$ cat src/rtl/complex_dot_product_n_pkg.sv
// Shared definitions for the complex dot-product block: FSM encoding, MAC step
// selection and the width/limit helpers used to size the datapath.
package complex_dot_product_n_pkg;

    typedef enum logic [1:0] {
        IDLE = 2'd0,
        MAC  = 2'd1,
        DONE = 2'd2
    } state_t;

    // Four multiply steps per element, in the order the accumulators are updated.
    typedef enum logic [1:0] {
        OP_RR = 2'd0,   // acc_r += ar*br
        OP_II = 2'd1,   // acc_r -= ai*bi
        OP_RI = 2'd2,   // acc_i += ar*bi
        OP_IR = 2'd3    // acc_i += ai*br
    } op_t;

    function automatic int acc_width(input int width, input int n);
        return 2 * width + $clog2(n) + 1;
    endfunction

    function automatic longint sat_max(input int width);
        return (longint'(1) <<< (width - 1)) - 1;
    endfunction

    function automatic longint sat_min(input int width);
        return -(longint'(1) <<< (width - 1));
    endfunction

endpackage

$ cat src/rtl/complex_mac_unit.sv
// Shared-multiplier complex MAC: one signed product per step, two wide
// accumulators, and saturating output registers with an overflow flag.
module complex_mac_unit
    import complex_dot_product_n_pkg::*;
#(
    parameter int Width = 8,
    parameter int N     = 4
) (
    input  logic                    clk,
    input  logic                    rst,
    input  logic                    en,
    input  logic                    clear,
    input  logic                    step_en,
    input  logic                    out_load,
    input  op_t                     op,
    input  logic signed [Width-1:0] ar,
    input  logic signed [Width-1:0] ai,
    input  logic signed [Width-1:0] br,
    input  logic signed [Width-1:0] bi,
    output logic signed [Width-1:0] out_real,
    output logic signed [Width-1:0] out_imag,
    output logic                    error
);

    localparam int AccW = acc_width(Width, N);
    localparam logic signed [AccW-1:0] SatMax = AccW'(sat_max(Width));
    localparam logic signed [AccW-1:0] SatMin = AccW'(sat_min(Width));

    logic signed [Width-1:0]   mul_a, mul_b;
    logic signed [2*Width-1:0] prod;
    logic signed [AccW-1:0]    prod_ext, acc_r, acc_i;
    logic [Width:0]            sat_r, sat_i;

    // Returns {overflow, clamped value}.
    function automatic logic [Width:0] saturate(input logic signed [AccW-1:0] v);
        if (v > SatMax)      return {1'b1, SatMax[Width-1:0]};
        else if (v < SatMin) return {1'b1, SatMin[Width-1:0]};
        else                 return {1'b0, v[Width-1:0]};
    endfunction

    always_comb begin
        // NOTE: defaults first so every path assigns every output; no latch is inferred.
        mul_a = ar;
        mul_b = br;
        case (op)
            OP_II:   begin mul_a = ai; mul_b = bi; end
            OP_RI:   mul_b = bi;
            OP_IR:   mul_a = ai;
            default: ;
        endcase
    end

    assign prod     = mul_a * mul_b;
    assign prod_ext = AccW'(prod);
    assign sat_r    = saturate(acc_r);
    assign sat_i    = saturate(acc_i);

    // NOTE: sequential state uses non-blocking assignments so all flops update together.
    always_ff @(posedge clk or posedge rst) begin
        if (rst) begin
            acc_r    <= '0;
            acc_i    <= '0;
            out_real <= '0;
            out_imag <= '0;
            error    <= 1'b0;
        end else if (en) begin
            if (clear) begin
                acc_r <= '0;
                acc_i <= '0;
                error <= 1'b0;
            end else if (step_en) begin
                case (op)
                    OP_RR:   acc_r <= acc_r + prod_ext;
                    OP_II:   acc_r <= acc_r - prod_ext;
                    default: acc_i <= acc_i + prod_ext;
                endcase
            end
            if (out_load) begin
                out_real <= sat_r[Width-1:0];
                out_imag <= sat_i[Width-1:0];
                error    <= sat_r[Width] | sat_i[Width];
            end
        end
    end

endmodule

$ cat src/rtl/complex_dot_product_n.sv
// Sequential complex dot product sum(A[k]*B[k]) over N elements, computed in
// 4N multiply steps on a single shared multiplier, with saturated outputs.
module complex_dot_product_n
    import complex_dot_product_n_pkg::*;
#(
    parameter int Width = 8,
    parameter int N     = 4
) (
    input  logic                 CLK,
    input  logic                 MasterReset,
    input  logic                 Enable,
    input  logic                 Start,
    input  logic [N*Width-1:0]   RowReal,
    input  logic [N*Width-1:0]   RowImag,
    input  logic [N*Width-1:0]   ColReal,
    input  logic [N*Width-1:0]   ColImag,
    output logic [Width-1:0]     OutReal,
    output logic [Width-1:0]     OutImag,
    output logic                 Busy,
    output logic                 Listo,
    output logic                 Error
);

    localparam int IdxW = (N > 1) ? $clog2(N) : 1;

    state_t             state, state_next;
    op_t                op_q;
    logic [IdxW-1:0]    elem_q;
    logic               accept, step_en, out_load, last_step;
    logic [N*Width-1:0] row_real_q, row_imag_q, col_real_q, col_imag_q;
    logic signed [Width-1:0] ar, ai, br, bi;

    assign last_step = (op_q == OP_IR) && (elem_q == IdxW'(N - 1));

    always_ff @(posedge CLK or posedge MasterReset) begin
        if (MasterReset)  state <= IDLE;
        else if (Enable)  state <= state_next;
    end

    always_comb begin
        state_next = state;
        case (state)
            IDLE:    if (Start) state_next = MAC;
            MAC:     if (last_step) state_next = DONE;
            DONE:    state_next = IDLE;
            default: state_next = IDLE;
        endcase
    end

    always_comb begin
        accept   = 1'b0;
        step_en  = 1'b0;
        out_load = 1'b0;
        case (state)
            IDLE:    accept   = Start;
            MAC:     step_en  = 1'b1;
            DONE:    out_load = 1'b1;
            default: ;
        endcase
    end

    // Step counter is {element, op}; Busy spans capture through the DONE edge.
    always_ff @(posedge CLK or posedge MasterReset) begin
        if (MasterReset) begin
            op_q   <= OP_RR;
            elem_q <= '0;
            Busy   <= 1'b0;
            Listo  <= 1'b0;
        end else if (Enable) begin
            Listo <= out_load;
            if (accept) begin
                op_q   <= OP_RR;
                elem_q <= '0;
                Busy   <= 1'b1;
            end else if (step_en) begin
                op_q <= op_t'(op_q + 2'd1);
                if (last_step)           elem_q <= '0;
                else if (op_q == OP_IR)  elem_q <= elem_q + 1'b1;
            end else if (out_load) begin
                Busy <= 1'b0;
            end
        end
    end

    // NOTE: operand registers are not reset; they are always loaded on capture before use.
    always_ff @(posedge CLK) begin
        if (Enable && accept) begin
            row_real_q <= RowReal;
            row_imag_q <= RowImag;
            col_real_q <= ColReal;
            col_imag_q <= ColImag;
        end
    end

    assign ar = row_real_q[int'(elem_q)*Width +: Width];
    assign ai = row_imag_q[int'(elem_q)*Width +: Width];
    assign br = col_real_q[int'(elem_q)*Width +: Width];
    assign bi = col_imag_q[int'(elem_q)*Width +: Width];

    complex_mac_unit #(.Width(Width), .N(N)) u_mac (
        .clk      (CLK),
        .rst      (MasterReset),
        .en       (Enable),
        .clear    (accept),
        .step_en  (step_en),
        .out_load (out_load),
        .op       (op_q),
        .ar       (ar),
        .ai       (ai),
        .br       (br),
        .bi       (bi),
        .out_real (OutReal),
        .out_imag (OutImag),
        .error    (Error)
    );

endmodule

$ cat config.mk
export PLATFORM = ihp-sg13g2
export DESIGN_NAME = complex_dot_product_n
export DESIGN_NICKNAME = d
export VERILOG_FILES = /design/src/rtl/complex_dot_product_n_pkg.sv /design/src/rtl/complex_mac_unit.sv /design/src/rtl/complex_dot_product_n.sv
export SDC_FILE = /design/constraint.sdc
export NUM_CORES = 1
export LEC_CHECK = 0
export ABC_CLOCK_PERIOD_IN_PS = 5500
export BUFFER_PORTS_ARGS = -buffer_cell sg13g2_buf_4
export CORE_ASPECT_RATIO = 0.9
export CORE_MARGIN = 22
export CORE_UTILIZATION = 52
export CTS_BUF_LIST = sg13g2_buf_2
export DETAILED_ROUTE_END_ITERATION = 6
export HOLD_SLACK_MARGIN = 0.15
export PLACE_DENSITY = 0.72
export SETUP_SLACK_MARGIN = 0.1
export SLEW_MARGIN = 20
export SYNTH_ARGS = -nofsm -noshare
export SYNTH_HDL_FRONTEND = slang
export SYNTH_SLANG_ARGS = --single-unit
export TNS_END_PERCENT = 5
$ cat constraint.sdc
create_clock -name CLK -period 5.5 [get_ports CLK]
set_input_delay 1.1 -clock CLK [delete_from_list [all_inputs] [get_ports CLK]]
set_output_delay 1.1 -clock CLK [all_outputs]
set_load 0.05 [all_outputs]
==> impl_metrics.ini, run 1 <==
[placed_design]
gpl.final_weighted_congestion = 0.5704
buffer_ports.inserted = 150
placedInstanceArea_um2 = 29950
dp_hpwl_um = 45560

[global_routing]
overflow = 0
via_count_of_the_first_global_routing_pass = 13553
grt_start_max_net_pins = 17
global_route_wire_length_before_repair_um = 88290
antenna_found_initial = 1
gr-usage-all-layers = 0.09534

[yosys]
number_of_flip_flops_and_latches_in_the_synthesized_netlist = 191
synth-main-ff-cell = sg13g2_dfrbpq_1
synth_most_common_cell = sg13g2_nand2_1
synth.avg_cell_area_um2 = 15.24
syn-cell-area_um2 = 28200
post-synth-top-area-fraction = 0.3318
synth_area_leader_cell = sg13g2_dfrbpq_1
yosysWarnings = 1
syn-instance-count = 1851
seq_area_frac_synth = 0.3318
synth.top_cells.by_count = 192 x sg13g2_nand2_1, 191 x sg13g2_dfrbpq_1, 166 x sg13g2_o21ai_1
yosysUniqueCellTypes = 40
synth.top_cells.by_area = sg13g2_dfrbpq_1 33%, sg13g2_mux2_1 10%, sg13g2_mux4_1 5.8%

[clock_tree]
numClockSinks = 191
cts-root-to-sink-buffers = 3
tritoncts = done
clk-insertion-delay-late_ps = 470
cts_root_buffer = sg13g2_buf_2
cts_hold_buf = 0
path_clk_slew_ps = 90
total_clock_buffers_created_by_cts = 49
ctsHtreeMaxLevel = 5

[die]
initial_core_util = 0.5245
io-pin-count = 151
die-area_um2 = 76690
fp-row-count = 58
fp.coreArea_um2 = 53780
n_tap_cell = 0
chipHeight_um = 264.9
dieWidth_um = 289.5

[critical_path]
critical_path.startpoint = elem_q[0]
worstSetupStartpointType = flip-flop
cp_num_buf_inv = 5
r2r_setup_slack_ps = 390
worst_path_largest_cell_delay_ps = 290
critPathSlowestCell = sg13g2_mux4_1
cpLargestDelayFamily = simple AND/OR/NAND/NOR gates
crit_path_class = reg -> reg
worstPathRequired_ps = 5830
endpoint_kind = flip-flop
worst_r2r_startpoint = elem_q[0]
crit_path_max_fanout = 8
worst_ep_arrival_time_ps = 5430
crit_top_cell = sg13g2_o21ai_1
timing.rr.end = u_mac.acc_r[18]
worstRegToRegCells = 30

[cells_and_area]
antennaDiodeCount = 0
area_delta_synth_final_pct = 8.897
layout.nets = 2253
design_area_final_um2 = 30710
fill_count = 2885
drive_gt1_frac = 0.1104

[min_path]
worstHoldStart = u_mac.out_real[0]
hold_crit_depth = 2
terminating_pin_of_the_worst_hold_path = u_mac.out_real[0]
hp-class = reg -> reg

[run_status]
run_status = finished, violations left
failed_checks = max-fanout violations

[sta]
min_period_over_period = 0.9283
timing.setup.tns_ps = 0
drv_fanout = 1
slew_worst_pin_ps = 479.8
hold_viol_final = 0
setup_viol = 0
timing.max_slew.rel_slack = 0.8087
grt_setup_unrepaired = yes
finalMaxSlewViolations = 0
layout_min_cycle_time_ps = 5106
timing.fmax_mhz = 195.9
skew_ps = 55.95

[run]
drv_cap = 0

[detailed_routing]
drt_iter0_drc = 1024
routed_wirelength_um = 56500
postRouteAntennaNets = 0
wire_per_inst_um = 26.65
vias = 13859
drt_pre_antenna_iters = 5
vias_per_cell = 6.537
post-route-drc-count = 0
[cells in the final DEF, fill, tap and decap left out, types with 20 or more instances in the layout]
master | synthesis | layout
sg13g2_nand2_1 | 192 | 192
sg13g2_inv_1 | 54 | 55
sg13g2_xnor2_1 | 94 | 94
sg13g2_buf_1 | 138 | 150
sg13g2_buf_2 | 46 | 64
sg13g2_nor2_1 | 101 | 101
sg13g2_nor3_1 | 36 | 36
sg13g2_and2_1 | 51 | 51
sg13g2_nor2b_1 | 20 | 20
sg13g2_buf_4 | 26 | 154
sg13g2_a21o_1 | 47 | 47
sg13g2_or2_1 | 29 | 29
sg13g2_xor2_1 | 34 | 34
sg13g2_nand4_1 | 42 | 42
sg13g2_nand3_1 | 86 | 86
sg13g2_mux2_1 | 163 | 163
sg13g2_a221oi_1 | 26 | 26
sg13g2_tiehi | 1 | 128
sg13g2_a21oi_1 | 97 | 96
sg13g2_a22oi_1 | 32 | 32
sg13g2_dfrbpq_1 | 191 | 191
sg13g2_o21ai_1 | 166 | 166
sg13g2_nand2b_1 | 31 | 31
sg13g2_mux4_1 | 43 | 43
[layout make-up]
class / count / area, µm² / area share
Sequential cell: 191 / 9357 / 0.3047
Clock inverter: 1 / 5.443 / 0.0001772
Multi-Input combinational cell: 1376 / 16190 / 0.5272
Tie cell: 128 / 929.0 / 0.03025
Inverter: 55 / 301.2 / 0.009807
Timing Repair Buffer: 320 / 3484 / 0.1134
Clock buffer: 49 / 444.5 / 0.01447
[metal layers]
layer	vias up	wire length, µm	share of wire	track usage
Metal1	7012	-	-	-
Metal2	6361	28740	0.51	0.2355
Metal3	474	25400	0.45	0.1537
Metal4	12	2277	0.040	0.001601
Metal5	-	83	0.0015	0
[worst reg2reg max path, delay by kind of cell, from the launching register on]
family | cells | stage delay [ps]
buffers and inverters | 5 | 740
AO/OA/AOI/OAI | 9 | 1440
AND/OR/NAND/NOR | 11 | 1450
flip-flops | 1 | 270
XOR/XNOR | 2 | 450
multiplexers | 3 | 660
[cell families (layout without fill, tap and decap cells)]
group | count (synthesis) | count (layout) | share of synthesized area
AND/OR/NAND/NOR | 669 | 669 | 0.2106
AO/OA/AOI/OAI | 371 | 371 | 0.1330
buffers and inverters | 283 | 425 | 0.09406
multiplexers | 208 | 208 | 0.1644
flip-flops | 191 | 191 | 0.3318
XOR/XNOR | 128 | 128 | 0.06588
other | 1 | 128 | 0.0002573
[registers in the layout (all words and copies together), names as in the netlist, 2 cells and up]
signal and cells:
u_mac.out_real 8, elem_q 2, u_mac.out_imag 8, state 2
u_mac.acc_i 19, row_real_q 32, col_imag_q 32, col_real_q 32
u_mac.acc_r 19, row_imag_q 32, op_q 2
[how the worst max path moves through the flow]
stage / cells past startpoint / slack (ps) / to
6_report: 30 / 390 / u_mac.acc_r[18]
5_1_grt: 29 / -10 / u_mac.acc_r[18]
4_1_cts: 29 / 300 / u_mac.acc_r[18]
3_5_place_dp: 29 / 330 / u_mac.acc_r[18]
3_3_place_gp: 29 / 470 / u_mac.acc_r[18]
2_1_floorplan: 40 / 1150 / u_mac.acc_r[18]
[through the flow]
step	util	hold slack [ps]	std cells	worst slack (ps)
final	0.5711	301.3	2120	394.4
after global routing	0.5711	322.5	2120	-14.72
after CTS	0.5653	302.6	2082	296.1
after detailed placement	0.5569	279.9	2032	329.4
after global placement	0.5569	278.2	2032	472.1
after floorplan	-	278.2	1978	1146
[what timing repair did]
| item | 4_1_cts | 5_1_grt |
|---|---|---|
| endpoints found under the setup margin | 0 | 11 |
| setup buffers | 0 | 38 |
| resized for setup | 0 | 6 |
Power of run 1 is not shown: default switching activity piles up to over one toggle a cycle in this logic, so the estimate is an artifact.
==> inputs of run 2 (changes only) <==
==> constraint.sdc (replaced) <==
create_clock -name CLK -period 5.5 [get_ports CLK]
set_input_delay 0.825 -clock CLK [delete_from_list [all_inputs] [get_ports CLK]]
set_output_delay 0.825 -clock CLK [all_outputs]
set_load 0.05 [all_outputs]
==> run 2 against run 1 <==
  * The run still ends with max-fanout violations unresolved
  * Cell area is 0.86% higher
  * Setup slack better by 140 ps
  * Sequential share of layout area is 0.25 points lower
  * Non-clock buffer count is 24 higher
  * Core utilization is 0.49 points higher
  * Clock skew is 9.2 ps higher
  * Final cell count is 1.1% higher
  * Sequential cell count stayed put
  * Maximum frequency is 2.9% higher
  * Worst hold slack worse by 0.98 ps
==> impl_metrics.ini, run 2 (same netlist as run 1, synthesis figures left out) <==
[critical_path]
worstSetupStartpointType = flip-flop
worst_ep_arrival_time_ps = 5290
crit_path_class = reg -> reg
crit_path_max_fanout = 8
endpoint_kind = flip-flop
worst_path_largest_cell_delay_ps = 310
worstPathRequired_ps = 5830
critPathSlowestCell = sg13g2_mux4_1

[placed_design]
dp_hpwl_um = 45810
buffer_ports.inserted = 150
numPlacedInstances = 2034
gpl.final_weighted_congestion = 0.5744
pre_cts_ws_ps = 320.9

[global_routing]
grt_start_max_net_pins = 17
gr-usage-all-layers = 0.09544
via_count_of_the_first_global_routing_pass = 13652
global_route_wire_length_before_repair_um = 88640
overflow = 0
antenna_found_initial = 1

[detailed_routing]
drt_pre_antenna_iters = 5
metal4_length_um = 2337
post-route-drc-count = 0
vias = 13584
routedLengthmetal2_um = 29090
routed_wirelength_um = 56740
drt_iter0_drc = 840
top_signal_layer_used = Metal5
dr_wl_metal3_um = 25250
wire_per_inst_um = 26.46
vias_per_cell = 6.336
postRouteAntennaNets = 0

[sta]
hold_viol_final = 0
slew_worst_pin_ps = 470.8
finalMaxSlewViolations = 0
grt_setup_unrepaired = no
timing.fmax_mhz = 201.5
hold_slack_ps = 300.3
timing.setup.tns_ps = 0
layout_min_cycle_time_ps = 4963
skew_ps = 65.18
min_period_over_period = 0.9024
timing.max_slew.rel_slack = 0.8123
drv_fanout = 1
post-route-worst-setup-slack_ps = 536.6
setup_viol = 0

[clock_tree]
total_clock_buffers_created_by_cts = 49
cts_hold_buf = 0
cts-root-to-sink-buffers = 3
tritoncts = done
clk-insertion-delay-late_ps = 480
path_clk_slew_ps = 90
cts_root_buffer = sg13g2_buf_2
numClockSinks = 191
ctsHtreeMaxLevel = 5

[cells_and_area]
layout.nets = 2277
antennaDiodeCount = 0
final_common_cell = sg13g2_nand2_1
multiInputGateArea_um2 = 16210
area_delta_synth_final_pct = 9.837
drive_gt1_frac = 0.1157
final_cells = 2144
area_of_all_sequential_standard_cells_um2 = 9360
final_cell_mix = 192 x sg13g2_nand2_1, 189 x sg13g2_dfrbpq_1, 166 x sg13g2_o21ai_1, 164 x sg13g2_buf_1, 163 x sg13g2_mux2_1
fill_count = 2973

[min_path]
hp-class = reg -> reg

[die]
fp-row-count = 58
initial_core_util = 0.5245
io-pin-count = 151
dieWidth_um = 289.5
die-area_um2 = 76690
chipHeight_um = 264.9
fp.coreArea_um2 = 53780
n_tap_cell = 0

[run_status]
failed_checks = max-fanout violations
run_status = finished, violations left

[run]
drv_cap = 0
run 2: worst max-delay path: cells and delay by family, from the launching register on:
kind,cells,cell delay [ps]
multiplexers,3,680
buffers and inverters,6,700
AND/OR/NAND/NOR,10,1220
AO/OA/AOI/OAI,7,1070
flip-flops,1,270
XOR/XNOR,5,910
run 2: final cells by class:
class / count / area share
Clock buffer: 49 / 0.01435
Clock inverter: 1 / 0.0001757
Inverter: 55 / 0.009723
Multi-Input combinational cell: 1376 / 0.5234
Sequential cell: 191 / 0.3022
Tie cell: 128 / 0.02999
Timing Repair Buffer: 344 / 0.1202
run 2: final timing paths:
check / from / cells after the start / slack (ps) / endpoint
max: elem_q[0] / 31 / 540 / u_mac.acc_r[18]
min: u_mac.out_real[2] / 2 / 300 / u_mac.out_real[2]
max reg2reg: elem_q[0] / 31 / 540 / u_mac.acc_r[18]
min reg2reg: u_mac.out_real[2] / 2 / 300 / u_mac.out_real[2]
max in group asynchronous: MasterReset / 5 / 3930 / u_mac.acc_i[14]
min in group asynchronous: MasterReset / 2 / 770 / u_mac.out_real[2]
run 2: timing repair:
item / CTS / global route
setup endpoints to repair: 0 / 11
setup buffers: 0 / 60
resized for setup: 0 / 10
run 2: stage by stage:
step                      cell area (µm²)  utilization
after floorplan                     29120            -
after global placement              29980       0.5574
after detailed placement            29980       0.5574
after CTS                           30430       0.5658
after global routing                30980       0.5761
final                               30980       0.5761
run 2: routing by layer:
| metal | global-route usage | up-vias |
|---|---|---|
| Metal1 | - | 7071 |
| Metal2 | 0.2340 | 6090 |
| Metal3 | 0.1542 | 417 |
| Metal4 | 0.002917 | 6 |
| Metal5 | 0 | - |
Power of run 2 is left out for the same reason.
